<file path="src/rtl/axi_lite_regfile_slave_if.sv">
`default_nettype none
// +----------------------------------------------------------------------+
// | axi_lite_regfile_slave_if : AXI4-Lite bus bundle (no response codes) |
// | Rev 1.0                                                              |
// +----------------------------------------------------------------------+
interface axi_lite_regfile_slave_if #(
  parameter int ADDR_WIDTH = 4,
  parameter int DATA_WIDTH = 32
);
  logic [ADDR_WIDTH-1:0]   AWADDR;
  logic                    AWVALID;
  logic                    AWREADY;
  logic [DATA_WIDTH-1:0]   WDATA;
  logic [DATA_WIDTH/8-1:0] WSTRB;
  logic                    WVALID;
  logic                    WREADY;
  logic                    BVALID;
  logic                    BREADY;
  logic [ADDR_WIDTH-1:0]   ARADDR;
  logic                    ARVALID;
  logic                    ARREADY;
  logic [DATA_WIDTH-1:0]   RDATA;
  logic                    RVALID;
  logic                    RREADY;

  modport master (
    output AWADDR, AWVALID, WDATA, WSTRB, WVALID, BREADY, ARADDR, ARVALID, RREADY,
    input  AWREADY, WREADY, BVALID, ARREADY, RDATA, RVALID
  );

  modport slave (
    input  AWADDR, AWVALID, WDATA, WSTRB, WVALID, BREADY, ARADDR, ARVALID, RREADY,
    output AWREADY, WREADY, BVALID, ARREADY, RDATA, RVALID
  );

  // Same direction set as slave; the register file binds to this name.
  modport DUT (
    input  AWADDR, AWVALID, WDATA, WSTRB, WVALID, BREADY, ARADDR, ARVALID, RREADY,
    output AWREADY, WREADY, BVALID, ARREADY, RDATA, RVALID
  );
endinterface
`default_nettype wire

</file>
<file path="src/rtl/axi_lite_regfile_slave.sv">
`default_nettype none
// +----------------------------------------------------------------------+
// | axi_lite_regfile_slave : AXI4-Lite slave backed by a 32-bit regfile  |
// | Rev 1.0                                                              |
// +----------------------------------------------------------------------+
module axi_lite_regfile_slave #(
  parameter int ADDR_WIDTH = 4,
  parameter int DATA_WIDTH = 32
) (
  input  wire logic              ACLK,
  input  wire logic              ARESET,
  axi_lite_regfile_slave_if.DUT  s_axi
);
  localparam int c_SEL_W    = ADDR_WIDTH - 2;
  localparam int c_NUM_REGS = 1 << c_SEL_W;
  localparam int c_STRB_W   = DATA_WIDTH / 8;

  typedef enum logic [1:0] {
    WR_IDLE      = 2'd0,
    WR_HAVE_ADDR = 2'd1,
    WR_HAVE_DATA = 2'd2,
    WR_RESP      = 2'd3
  } wr_state_t;

  typedef enum logic {
    RD_IDLE = 1'b0,
    RD_RESP = 1'b1
  } rd_state_t;

  wr_state_t              r_wr_state;
  rd_state_t              r_rd_state;
  logic                   r_awready;
  logic                   r_wready;
  logic                   r_bvalid;
  logic                   r_arready;
  logic                   r_rvalid;
  logic [DATA_WIDTH-1:0]  r_rdata;
  logic [c_SEL_W-1:0]     r_awsel;
  logic [DATA_WIDTH-1:0]  r_wdata;
  logic [c_STRB_W-1:0]    r_wstrb;
  logic [DATA_WIDTH-1:0]  r_regs [c_NUM_REGS];

  logic                   w_aw_hs;
  logic                   w_w_hs;
  logic                   w_commit;
  logic [c_SEL_W-1:0]     w_sel;
  logic [DATA_WIDTH-1:0]  w_cdata;
  logic [c_STRB_W-1:0]    w_cstrb;
  logic                   w_unused_addr_lsbs;

  assign w_aw_hs = r_awready & s_axi.AWVALID;
  assign w_w_hs  = r_wready  & s_axi.WVALID;

  // Byte-lane bits never reach the register select.
  assign w_unused_addr_lsbs = ^{s_axi.AWADDR[1:0], s_axi.ARADDR[1:0]};

  // Commit source: live bus fields unless one half was latched earlier.
  always_comb begin
    w_commit = 1'b0;
    w_sel    = s_axi.AWADDR[ADDR_WIDTH-1:2];
    w_cdata  = s_axi.WDATA;
    w_cstrb  = s_axi.WSTRB;
    case (r_wr_state)
      WR_IDLE:      w_commit = w_aw_hs & w_w_hs;
      WR_HAVE_ADDR: begin
        w_commit = w_w_hs;
        w_sel    = r_awsel;
      end
      WR_HAVE_DATA: begin
        w_commit = w_aw_hs;
        w_cdata  = r_wdata;
        w_cstrb  = r_wstrb;
      end
      default:      w_commit = 1'b0;
    endcase
  end

  always_ff @(posedge ACLK) begin
    if (ARESET) begin
      r_wr_state <= WR_IDLE;
      r_awready  <= 1'b1;
      r_wready   <= 1'b1;
      r_bvalid   <= 1'b0;
      r_awsel    <= '0;
      r_wdata    <= '0;
      r_wstrb    <= '0;
    end else begin
      case (r_wr_state)
        WR_IDLE: begin
          if (w_commit) begin
            r_wr_state <= WR_RESP;
            r_awready  <= 1'b0;
            r_wready   <= 1'b0;
            r_bvalid   <= 1'b1;
          end else if (w_aw_hs) begin
            r_wr_state <= WR_HAVE_ADDR;
            r_awsel    <= s_axi.AWADDR[ADDR_WIDTH-1:2];
            r_awready  <= 1'b0;
          end else if (w_w_hs) begin
            r_wr_state <= WR_HAVE_DATA;
            r_wdata    <= s_axi.WDATA;
            r_wstrb    <= s_axi.WSTRB;
            r_wready   <= 1'b0;
          end
        end
        WR_HAVE_ADDR, WR_HAVE_DATA: begin
          if (w_commit) begin
            r_wr_state <= WR_RESP;
            r_awready  <= 1'b0;
            r_wready   <= 1'b0;
            r_bvalid   <= 1'b1;
          end
        end
        WR_RESP: begin
          if (s_axi.BREADY) begin
            r_wr_state <= WR_IDLE;
            r_awready  <= 1'b1;
            r_wready   <= 1'b1;
            r_bvalid   <= 1'b0;
          end
        end
        default: begin
          r_wr_state <= WR_IDLE;
          r_awready  <= 1'b1;
          r_wready   <= 1'b1;
          r_bvalid   <= 1'b0;
        end
      endcase
    end
  end

  always_ff @(posedge ACLK) begin
    if (ARESET) begin
      for (int i = 0; i < c_NUM_REGS; i++) begin
        r_regs[i] <= '0;
      end
    end else if (w_commit) begin
      for (int b = 0; b < c_STRB_W; b++) begin
        if (w_cstrb[b]) begin
          r_regs[w_sel][8*b +: 8] <= w_cdata[8*b +: 8];
        end
      end
    end
  end

  // Reads sample the array before any same-edge commit lands: old data wins.
  always_ff @(posedge ACLK) begin
    if (ARESET) begin
      r_rd_state <= RD_IDLE;
      r_arready  <= 1'b1;
      r_rvalid   <= 1'b0;
      r_rdata    <= '0;
    end else begin
      case (r_rd_state)
        RD_IDLE: begin
          if (s_axi.ARVALID) begin
            r_rd_state <= RD_RESP;
            r_arready  <= 1'b0;
            r_rvalid   <= 1'b1;
            r_rdata    <= r_regs[s_axi.ARADDR[ADDR_WIDTH-1:2]];
          end
        end
        RD_RESP: begin
          if (s_axi.RREADY) begin
            r_rd_state <= RD_IDLE;
            r_arready  <= 1'b1;
            r_rvalid   <= 1'b0;
          end
        end
        default: begin
          r_rd_state <= RD_IDLE;
          r_arready  <= 1'b1;
          r_rvalid   <= 1'b0;
        end
      endcase
    end
  end

  assign s_axi.AWREADY = r_awready;
  assign s_axi.WREADY  = r_wready;
  assign s_axi.BVALID  = r_bvalid;
  assign s_axi.ARREADY = r_arready;
  assign s_axi.RVALID  = r_rvalid;
  assign s_axi.RDATA   = r_rdata;

endmodule
`default_nettype wire

</file>
<file path="src/flat_wrapper.sv">
// flat-port wrapper written by rule: the top's interface ports become plain ports
module axi_lite_regfile_slave_flat 
#(
  parameter int ADDR_WIDTH = 4,
  parameter int DATA_WIDTH = 32
)
  (ACLK, ARESET, s_axi_AWADDR, s_axi_AWVALID, s_axi_WDATA, s_axi_WSTRB, s_axi_WVALID, s_axi_BREADY, s_axi_ARADDR, s_axi_ARVALID, s_axi_RREADY, s_axi_AWREADY, s_axi_WREADY, s_axi_BVALID, s_axi_ARREADY, s_axi_RDATA, s_axi_RVALID);
  axi_lite_regfile_slave_if #(.ADDR_WIDTH(ADDR_WIDTH), .DATA_WIDTH(DATA_WIDTH)) s_axi_i ();
  input  wire logic ACLK;
  input  wire logic ARESET;
  input wire logic [$bits(s_axi_i.AWADDR)-1:0] s_axi_AWADDR;
  input wire logic [$bits(s_axi_i.AWVALID)-1:0] s_axi_AWVALID;
  input wire logic [$bits(s_axi_i.WDATA)-1:0] s_axi_WDATA;
  input wire logic [$bits(s_axi_i.WSTRB)-1:0] s_axi_WSTRB;
  input wire logic [$bits(s_axi_i.WVALID)-1:0] s_axi_WVALID;
  input wire logic [$bits(s_axi_i.BREADY)-1:0] s_axi_BREADY;
  input wire logic [$bits(s_axi_i.ARADDR)-1:0] s_axi_ARADDR;
  input wire logic [$bits(s_axi_i.ARVALID)-1:0] s_axi_ARVALID;
  input wire logic [$bits(s_axi_i.RREADY)-1:0] s_axi_RREADY;
  output wire logic [$bits(s_axi_i.AWREADY)-1:0] s_axi_AWREADY;
  output wire logic [$bits(s_axi_i.WREADY)-1:0] s_axi_WREADY;
  output wire logic [$bits(s_axi_i.BVALID)-1:0] s_axi_BVALID;
  output wire logic [$bits(s_axi_i.ARREADY)-1:0] s_axi_ARREADY;
  output wire logic [$bits(s_axi_i.RDATA)-1:0] s_axi_RDATA;
  output wire logic [$bits(s_axi_i.RVALID)-1:0] s_axi_RVALID;
  assign s_axi_i.AWADDR = s_axi_AWADDR;
  assign s_axi_i.AWVALID = s_axi_AWVALID;
  assign s_axi_i.WDATA = s_axi_WDATA;
  assign s_axi_i.WSTRB = s_axi_WSTRB;
  assign s_axi_i.WVALID = s_axi_WVALID;
  assign s_axi_i.BREADY = s_axi_BREADY;
  assign s_axi_i.ARADDR = s_axi_ARADDR;
  assign s_axi_i.ARVALID = s_axi_ARVALID;
  assign s_axi_i.RREADY = s_axi_RREADY;
  assign s_axi_AWREADY = s_axi_i.AWREADY;
  assign s_axi_WREADY = s_axi_i.WREADY;
  assign s_axi_BVALID = s_axi_i.BVALID;
  assign s_axi_ARREADY = s_axi_i.ARREADY;
  assign s_axi_RDATA = s_axi_i.RDATA;
  assign s_axi_RVALID = s_axi_i.RVALID;
  axi_lite_regfile_slave #(.ADDR_WIDTH(ADDR_WIDTH), .DATA_WIDTH(DATA_WIDTH)) u_core (.ACLK(ACLK), .ARESET(ARESET), .s_axi(s_axi_i));
endmodule
</file>
<file path="config.mk">
export PLATFORM = ihp-sg13g2
export DESIGN_NAME = axi_lite_regfile_slave_flat
export DESIGN_NICKNAME = d
export VERILOG_FILES = /design/src/rtl/axi_lite_regfile_slave_if.sv /design/src/rtl/axi_lite_regfile_slave.sv /design/src/flat_wrapper.sv
export SDC_FILE = /design/constraint.sdc
export NUM_CORES = 1
export LEC_CHECK = 0
export BUFFER_PORTS_ARGS = -buffer_cell sg13g2_buf_2
export CAP_MARGIN = 15
export CORE_UTILIZATION = 38
export CTS_CLUSTER_SIZE = 4
export DETAILED_ROUTE_END_ITERATION = 10
export GPL_ROUTABILITY_DRIVEN = 0
export PLACE_DENSITY = 0.59
export RECOVER_POWER = 50
export SETUP_SLACK_MARGIN = 0.3
export SYNTH_ARGS = -nofsm -noshare
export SYNTH_HDL_FRONTEND = slang
export SYNTH_SLANG_ARGS = --single-unit
</file>
<file path="constraint.sdc">
create_clock -name ACLK -period 2.6 [get_ports ACLK]
set_clock_uncertainty 0.05 [all_clocks]
set_input_delay 0.13 -clock ACLK [delete_from_list [all_inputs] [get_ports ACLK]]
set_output_delay 0.13 -clock ACLK [all_outputs]
set_load 0.1 [all_outputs]
</file>
==> results.toml, run 1 <==
[clock_tree]
cts.sinks = 206
cts-root-buf = "buf_8"
ctsLongestPathBuffers = 3
cts_buffers = 61
htree_levels = 3
clk_pin_slew_ns = 0.02
cts_setup_buffers = 0
cts_tree = "done"
clkLatencyLatePin_ns = 0.32

[global_route]
antenna_found_initial = 0
grt_pass1_vias = 8436
grt_max_degree = 9
grt_pass1_wl_um = 56480
grtUsageTotal_pct = 7.202
grt_remaining_overflow = 0

[setup_path]
crit_fanout = 8
crit_start = "u_core.r_wr_state[1]$_SDFFE_PP0P_"
critPathArrivalTime_ns = 2.20
crit_chain = "buf_1 > a21o_2 > nand4_1 > nor2_1 > buf_1 > a21oi_1 > o21ai_1"
critPathSlowestCell = "nor2_1"
r2r-start = "u_core.r_wr_state[1]$_SDFFE_PP0P_"
end_kind = "register"
crit_required_ns = 2.73
worstRegToRegCells = 7
cp_common_cell = "buf_1"
critPathLaunchType = "register"
worstReg2RegEnd = "u_core.r_regs[3][6]$_DFFE_PP_"
cp-endpoint = "u_core.r_regs[3][6]$_DFFE_PP_"
reg2reg_slack_ns = 0.53
critPathKind = "reg2reg"
cpPeakStageDelay_ns = 0.43

[power_and_ir_drop]
power_density_nw_per_um2 = 390.1
p_leak_nw = 1690
ir_worst_vdd_mv = 13.97

[timing]
drv_fanout = 0
max_clock_freq_ghz = 0.4829
whs_ns = 0.03319
setup-tns-final_ns = 0
post-route-period-util_pct = 79.64
setup_viol = 0
hold_viol_final = 0
maxSlewHeadroom_pct = 75.99
tightest_slew_ns = 0.6020
min_period_ns = 2.071
drv_slew = 0
rsz0062_at_grt = "false"

[route]
first_pass_iters = 4
vias = 7536
drc = 0
wire_per_inst_um = 25.91
first_iter_violations = 341
post_drt_via_cell_ratio = 5.449
antenna_left = 0
routed_wl_um = 35830

[synthesis]
synthDistinctLibCells = 32
synth_flop_cell = "dfrbpq_1"
synthesis.area_um2 = 19070
synth-compound-area-share_pct = 6.051
yosysTopAreaCell = "dfrbpq_1"
ys_seq_elements = 206
synth_xor_area_share_pct = 0
synthMuxAreaShare_pct = 19.15
synth_cells = 991
yosys_warnings = 1
synth-simple-area-share_pct = 16.50
synth_top_area_share_pct = 52.92
seq_area_frac_synth_pct = 52.92
post_synth.cell_area_avg_um2 = 19.24
synth_comb_area_leader = "multiplexers"
ys_top_cells_by_area = "dfrbpq_1 53%, mux2_1 13%, mux4_1 6.4%, nand2_1 5.8%, nor2b_1 4.9%"

[finish]
fillers = 2782
nets = 1431
design_area_um2 = 24430
final_cell_mix = "206 x dfrbpq_1, 206 x tiehi, 152 x nand2_1"
diodes = 0
layoutNonFillerInstCount = 1383
fin_util_pct = 49.83
drive_above_1_share_pct = 8.532
synthToLayoutAreaGrowth_pct = 28.13

[run_status]
status = "finished, final reports clean"

[run]
drv_cap = 0

[floorplanning]
rows = 58
io_pins = 88
taps = 0
die_y_um = 259.0
start_util_pct = 38.89
die_x_um = 259.0
core_region_area_um2 = 49040
dieArea_um2 = 67090

[place]
place_area_um2 = 21080
post-place-cells = 1276
numPortBuffers = 83
dp_hpwl_um = 26590

[hold_path]
min_path_type = "in2reg"
state kept, by name, indices dropped and copies added, names as in the netlist:
name                  flops
u_core.r_awsel            2
u_core.r_rd_state         1
u_core.r_regs           128
u_core.r_wdata           32
u_core.r_wr_state         2
u_core.r_wstrb            4
u_core.s_axi.ARREADY      1
u_core.s_axi.AWREADY      1
u_core.s_axi.BVALID       1
u_core.s_axi.RDATA       32
u_core.s_axi.RVALID       1
u_core.s_axi.WREADY       1
power by group:
part | switching, mW | internal, mW | total (mW)
sequential | 0.0213 | 4.36 | 4.38
combinational | 0.314 | 0.226 | 0.539
clock | 1.26 | 3.35 | 4.61
kinds of logic (layout without fill, tap and decap cells):
group,count (synthesis),count (layout)
AND/OR/NAND/NOR,372,372
AO/OA/AOI/OAI,125,125
other,1,206
flip-flops,206,206
multiplexers,166,166
buffers and inverters,121,308
final cells by class:
type                    count  area [um^2]  area share, %
flip-flops and latches    206        10090          41.30
multi-input cells         663         7953          32.55
clock inverters             1        7.258        0.02970
tie cells                 206         1495          6.119
clock buffers              65         2752          11.26
inverters                  43        234.1         0.9579
repair buffers            199         1901          7.782
worst min path at each step:
stage                                                  end                       startpoint  depth (start not counted)  slack [ns]
final                     u_core.s_axi.WREADY$_SDFFE_PP1P_                     s_axi_WVALID                          4        0.03
after global routing      u_core.s_axi.WREADY$_SDFFE_PP1P_                     s_axi_WVALID                          4       0.006
after CTS                 u_core.s_axi.WREADY$_SDFFE_PP1P_                     s_axi_WVALID                          4       0.003
after detailed placement   u_core.r_wdata[18]$_SDFFE_PP0P_  u_core.r_wdata[18]$_SDFFE_PP0P_                          2        0.24
after global placement     u_core.r_wdata[14]$_SDFFE_PP0P_  u_core.r_wdata[14]$_SDFFE_PP0P_                          2        0.24
after floorplan             u_core.r_wdata[0]$_SDFFE_PP0P_                   s_axi_WDATA[0]                          2        0.19
cell usage after synthesis, drive strengths merged, types with 3 or more instances:
cell type,instances
nor3,3
nor2,15
mux4,32
mux2,134
a21oi,83
nand3,38
or3,4
nand2,152
and2,38
nor4,3
nand2b,5
and3,3
nor2b,103
buf,78
inv,43
nand3b,5
a21o,3
o21ai,36
a22oi,3
dfrbpq,206
worst max-delay path, delay by kind of cell, from the launching register on:
| kind | cells | cell delay, ns |
|---|---|---|
| buffers and inverters | 2 | 0.39 |
| and+or+nand+nor | 2 | 0.71 |
| AOI/OAI and AO/OA | 3 | 0.56 |
| DFF | 1 | 0.21 |
layer usage:
metal	up-vias	track usage (%)	wire length [um]
Metal2	3347	17.03	18590
Metal4	0	0	516
Metal1	4130	-	-
Metal5	-	0	0
Metal3	59	12.21	16720
through the flow:
| stage | setup slack, ns | power [mW] |
|---|---|---|
| after floorplan | 0.8628 | 4.785 |
| after global placement | 0.5878 | 4.913 |
| after detailed placement | 0.5573 | 4.917 |
| after CTS | 0.5312 | 9.577 |
| after global routing | 0.2977 | 9.767 |
| final | 0.5293 | 9.531 |
timing repair:
item,in CTS,in global routing
hold buffers,41,0
gates resized for setup,0,1
endpoints found under the hold margin,42,0
setup endpoints to repair,0,3
(Power assumes the default switching activity.)
==> run 2, diff against run 1 <==
--- a/config.mk
+++ b/config.mk
@@ -5,6 +5,7 @@
 export SDC_FILE = /design/constraint.sdc
 export NUM_CORES = 1
 export LEC_CHECK = 0
+export ABC_AREA = 1
 export BUFFER_PORTS_ARGS = -buffer_cell sg13g2_buf_2
 export CAP_MARGIN = 15
 export CORE_UTILIZATION = 38
==> constraint.sdc (replaced) <==
create_clock -name ACLK -period 2.2 [get_ports ACLK]
set_clock_uncertainty 0.05 [all_clocks]
set_input_delay 0.11 -clock ACLK [delete_from_list [all_inputs] [get_ports ACLK]]
set_output_delay 0.11 -clock ACLK [all_outputs]
set_load 0.1 [all_outputs]
==> run 2 against run 1 <==
Synthesized cell count is 24% higher; critical path type unchanged; sequential power increased by 39%; die area rose by 1.5%.
==> results.toml, run 2 <==
[run_status]
status = "finished, final reports clean"

[finish]
synthToLayoutAreaGrowth_pct = 31.74
top_register = "u_core.r_regs"
final_cell_mix = "206 x tiehi, 205 x dfrbpq_1, 198 x nand2_1"
final_common_cell = "tiehi"
fillers = 2907
drive_above_1_share_pct = 12.97
layoutNonFillerInstCount = 1712
design_area_um2 = 25540
diodes = 0
nets = 1760
largest_register_ff_count = 128

[power_and_ir_drop]
p_sw_share_pct = 24.63
p_total_mw = 14.31
power_frac_clock_pct = 38.0
p_switching_mw = 3.525
power_frac_seq_pct = 42.6
internal-power_mw = 10.78
power_density_nw_per_um2 = 560.2
comb_power_share_pct = 19.4
ir_worst_vdd_mv = 13.40
p_leak_nw = 1711

[synthesis]
synthDistinctLibCells = 24
synthesis.area_um2 = 19390
yosys_warnings = 1
synth_top_area_share_pct = 52.05
ys_top_cells_by_count = "206 x dfrbpq_1, 197 x nand3_1, 196 x nand2_1"
yosysTopAreaCell = "dfrbpq_1"
synth_flop_cell = "dfrbpq_1"
post_synth.cell_area_avg_um2 = 15.79
ys_top_cells_by_area = "dfrbpq_1 52%, nand3_1 9.2%, nand2_1 7.3%, a21oi_1 5.5%, o21ai_1 4.3%"
synth.most_common_cell = "dfrbpq_1"
seq_area_frac_synth_pct = 52.05
synth_cells = 1228
ys_seq_elements = 206

[route]
post_drt_via_cell_ratio = 5.388
wl_metal2_um = 20740
first_iter_violations = 353
wl_metal3_um = 19100
wl_metal4_um = 450
drc = 0
first_pass_iters = 5
routed_wl_um = 40290
antenna_left = 0
wire_per_inst_um = 23.53
vias = 9224

[place]
post-place-cells = 1553
numPortBuffers = 83
dp_hpwl_um = 30220
place_area_um2 = 21570

[global_route]
grt_remaining_overflow = 0
grtUsageTotal_pct = 7.783
grt_pass1_wl_um = 63340
antenna_found_initial = 0
grt_pass1_vias = 9746
grt_max_degree = 9

[timing]
drv_slew = 0
post-route-period-util_pct = 85.93
tightest_slew_ns = 0.4385
hold_viol_final = 0
min_period_ns = 1.890
rsz0062_at_grt = "false"
max_clock_freq_ghz = 0.5290
setup_viol = 0
setup-tns-final_ns = 0
drv_fanout = 0
maxSlewHeadroom_pct = 82.51

[setup_path]
critPathKind = "reg2reg"
crit_required_ns = 2.36
critPathLaunchType = "register"
critPathArrivalTime_ns = 2.05
crit_fanout = 8
end_kind = "register"

[run]
drv_cap = 0

[floorplanning]
start_util_pct = 38.54
io_pins = 88
taps = 0
die_x_um = 260.9
core_region_area_um2 = 50310
rows = 59
dieArea_um2 = 68060
die_y_um = 260.9

[clock_tree]
cts.sinks = 206
clkLatencyLatePin_ns = 0.33
cts_buffers = 61
ctsLongestPathBuffers = 3
clk_pin_slew_ns = 0.02
htree_levels = 3
cts-root-buf = "buf_8"
cts_tree = "done"

[hold_path]
min_path_type = "in2reg"
[run 2: area by class of cell]
cell class | count | area (um^2) | share of cell area [%]
inverter | 109 | 604.2 | 2.365
clock inverter | 1 | 7.258 | 0.02841
clock buffer | 65 | 2752 | 10.77
tie | 206 | 1495 | 5.853
timing repair buffer | 324 | 3095 | 12.12
multi-input combinational | 801 | 7497 | 29.35
sequential | 206 | 10090 | 39.51
[run 2: metal layers]
layer | track usage [%] | share of wire [%] | vias to the layer above
Metal1 | - | - | 5086
Metal5 | 0 | 0 | -
Metal3 | 13.40 | 47 | 103
Metal2 | 18.16 | 51 | 4035
Metal4 | 0 | 1.1 | 0
[run 2: kinds of logic after synthesis]
logic type / count (synthesis) / synth area share, %
AND/OR/NAND/NOR: 471 / 20.33
AO/OA/AOI/OAI: 298 / 15.37
buffers and inverters: 220 / 9.218
flip-flops: 206 / 52.05
multiplexers: 32 / 2.995
other: 1 / 0.03743
[run 2: final timing paths]
path / start / to / slack, ns / depth (start not counted)
setup reg to reg: u_core.r_wr_state[0]$_SDFFE_PP0P_ / u_core.r_regs[3][20]$_DFFE_PP_ / 0.31 / 13
setup / recovery: u_core.r_wr_state[0]$_SDFFE_PP0P_ / u_core.r_regs[3][20]$_DFFE_PP_ / 0.31 / 13
hold / removal: s_axi_AWVALID / u_core.r_awsel[1]$_SDFFE_PP0P_ / 0.10 / 4
hold reg to reg: u_core.r_wdata[21]$_SDFFE_PP0P_ / u_core.r_wdata[21]$_SDFFE_PP0P_ / 0.23 / 2
[run 2: what timing repair did]
action,4_1_cts,5_1_grt
setup buffers,8,43
hold buffers,42,0
pin swaps,6,27
endpoints found under the setup margin,61,126
hold endpoints to repair,43,0
gates resized for setup,2,10
[run 2: metrics by stage]
step	util [%]	hold slack [ns]	worst slack, ns
floorplan	-	0.1127	0.4554
global placement	42.85	0.2252	0.1712
detailed placement	42.88	0.2277	0.1331
CTS	49.96	0.02912	0.2849
global route	50.77	0.08093	0.1451
finish	50.77	0.1011	0.3095
[run 2: critical path: stages (launching register included)]
cell	delay, ns
dfrbpq_1	0.29
nand2_2	0.12
nand3_1	0.10
buf_2	0.15
nor2_2	0.06
nor2_2	0.10
nand2_1	0.22
o21ai_1	0.10
buf_2	0.14
buf_1	0.08
nand2_2	0.08
buf_4	0.12
buf_1	0.10
a21oi_2	0.07
[run 2: power by group through the flow]
stage,combinational [mW],sequential (mW),clock [mW]
4_1_cts,2.61,6.09,5.50
5_1_grt,3.09,6.13,5.67
2_1_floorplan,1.78,6.32,0
3_3_place_gp,2.46,6.12,0
3_5_place_dp,2.49,6.13,0
6_report,2.78,6.09,5.44
==> run 3, diff against run 2 <==
--- a/config.mk
+++ b/config.mk
@@ -8,11 +8,11 @@
 export ABC_AREA = 1
 export BUFFER_PORTS_ARGS = -buffer_cell sg13g2_buf_2
 export CAP_MARGIN = 15
+export CORE_ASPECT_RATIO = 0.8
 export CORE_UTILIZATION = 38
 export CTS_CLUSTER_SIZE = 4
 export DETAILED_ROUTE_END_ITERATION = 10
 export GPL_ROUTABILITY_DRIVEN = 0
-export PLACE_DENSITY = 0.59
 export RECOVER_POWER = 50
 export SETUP_SLACK_MARGIN = 0.3
 export SYNTH_ARGS = -nofsm -noshare
==> run 3 against run 2 <==
Maximum frequency up 0.55%; setup slack better by 0.010 ns; hold slack got worse by 0.025 ns; register-to-register slack is essentially flat; sequential cell count unchanged; critical path type unchanged; highest routed layer unchanged.
==> results.toml, run 3 (same netlist as run 2, synthesis figures left out) <==
[power_and_ir_drop]
p_leak_nw = 1731
power_frac_clock_pct = 38.2
ir_worst_vdd_mv = 9.867
power_density_nw_per_um2 = 565.1
internal-power_mw = 10.73
p_total_mw = 14.31
comb_power_share_pct = 19.2
power_frac_seq_pct = 42.6
p_switching_mw = 3.581
p_sw_share_pct = 25.01

[timing]
setup_viol = 0
hold_viol_final = 0
tightest_slew_ns = 0.4535
post-route-period-util_pct = 85.46
drv_slew = 0
max_clock_freq_ghz = 0.5319
drv_fanout = 0
rsz0062_at_grt = "false"
min_period_ns = 1.880
maxSlewHeadroom_pct = 81.91
setup-tns-final_ns = 0

[route]
first_pass_iters = 4
post_drt_via_cell_ratio = 5.510
wire_per_inst_um = 24.57
drc = 0
first_iter_violations = 479
antenna_left = 0
vias = 9339
routed_wl_um = 41650

[floorplanning]
start_util_pct = 38.41
rows = 53
die_x_um = 287.6
die_y_um = 237.0
io_pins = 88
dieArea_um2 = 68160
taps = 0
core_region_area_um2 = 50490

[clock_tree]
htree_levels = 3
cts_tree = "done"
cts-root-buf = "buf_8"
ctsLongestPathBuffers = 3
cts_buffers = 61
clkLatencyLatePin_ns = 0.33
cts.sinks = 206
clk_pin_slew_ns = 0.02

[global_route]
grt_pass1_wl_um = 63810
grt_pass1_vias = 9663
antenna_found_initial = 0
grt_max_degree = 9
grt_remaining_overflow = 0
grtUsageTotal_pct = 7.970

[setup_path]
critPathLaunchType = "register"
end_kind = "register"
critPathArrivalTime_ns = 2.03
crit_required_ns = 2.35
critPathKind = "reg2reg"
cp_common_cell = "nand2_2"
critPathSlowestCell = "dfrbpq_1"
cpPeakStageDelay_ns = 0.30
crit_fanout = 8
cp_top_family = "simple AND/OR/NAND/NOR gates"
reg2reg_slack_ns = 0.32
critPathBufInv = 3
crit_chain = "nand2_2 > nand3_1 > buf_1 > nor2_1 > nor2_2 > nand2_2 > o21ai_1 > buf_1 > nand2_2 > buf_4 > nor2_1 > a21oi_2"

[finish]
final_cell_mix = "206 x dfrbpq_1, 206 x tiehi, 197 x nand3_1"
nets = 1743
synthToLayoutAreaGrowth_pct = 30.63
diodes = 0
drive_above_1_share_pct = 12.04
fillers = 2914
top_register = "u_core.r_regs"
largest_register_ff_count = 128

[run]
drv_cap = 0

[place]
dp_hpwl_um = 31220
numPortBuffers = 83

[hold_path]
min_path_type = "in2reg"

[run_status]
status = "finished, final reports clean"
-- run 3: changes by cell type in the layout (fill, tap and decap cells not counted), sizes merged --
| cell | before | now |
|---|---|---|
| dlygate4sd3 | 42 | 41 |
| buf | 347 | 331 |
-- run 3: per-layer routing --
metal	vias up	routed length, um	global-route usage, %
Metal1	5040	-	-
Metal2	4146	19890	17.11
Metal3	153	20990	14.89
Metal4	0	767	0.006356
Metal5	-	0	0
-- run 3: timing repair --
| action | CTS | global route |
|---|---|---|
| endpoints found under the setup margin | 114 | 115 |
| pin swaps | 3 | 18 |
| setup buffers | 6 | 30 |
| hold buffers | 41 | 0 |
| hold endpoints to repair | 41 | 0 |
| gates resized for setup | 0 | 9 |
-- run 3: cell type report --
| class | instances | area, um^2 | area share, % |
|---|---|---|---|
| clock buffer | 65 | 2752 | 10.87 |
| timing repair buffer | 307 | 2874 | 11.35 |
| multi-input combinational | 801 | 7504 | 29.63 |
| tie | 206 | 1495 | 5.903 |
| inverter | 109 | 604.2 | 2.385 |
| sequential | 206 | 10090 | 39.84 |
| clock inverter | 1 | 7.258 | 0.02865 |
-- run 3: worst paths after layout --
| path | start | to | cells past startpoint |
|---|---|---|---|
| setup / recovery | u_core.r_wr_state[0]$_SDFFE_PP0P_ | u_core.r_regs[3][4]$_DFFE_PP_ | 12 |
| hold / removal | s_axi_AWVALID | u_core.r_awsel[0]$_SDFFE_PP0P_ | 4 |
| hold reg to reg | u_core.r_wdata[19]$_SDFFE_PP0P_ | u_core.r_wdata[19]$_SDFFE_PP0P_ | 2 |
| setup reg to reg | u_core.r_wr_state[0]$_SDFFE_PP0P_ | u_core.r_regs[3][4]$_DFFE_PP_ | 12 |
-- run 3: through the flow --
stage                     cell area (um^2)  setup WS, ns  hold slack [ns]  std cells  utilization [%]
after CTS                            25030        0.3197          0.05021       1665            49.58
after global placement               21540        0.2573           0.2248       1552            42.67
final                                25330        0.3198          0.07610       1695            50.17
after global routing                 25330        0.1676          0.05436       1695            50.17
after detailed placement             21540        0.2321           0.2288       1552            42.67
after floorplan                      20880        0.4554           0.1127       1433                -
-- run 3: power by group through the flow --
stage          registers (mW)  logic, mW  clock network, mW
4_1_cts                  6.10       2.57               5.50
3_5_place_dp             6.14       2.48                  0
2_1_floorplan            6.32       1.78                  0
5_1_grt                  6.14       3.03               5.67
6_report                 6.10       2.75               5.47
3_3_place_gp             6.12       2.45                  0
-- run 3: worst reg2reg max path, stage delays in order, from the launching register on --
cell,delay (ns)
dfrbpq_1,0.30
nand2_2,0.12
nand3_1,0.06
buf_1,0.19
nor2_1,0.10
nor2_2,0.13
nand2_2,0.15
o21ai_1,0.15
buf_1,0.15
nand2_2,0.10
buf_4,0.13
nor2_1,0.09
a21oi_2,0.04
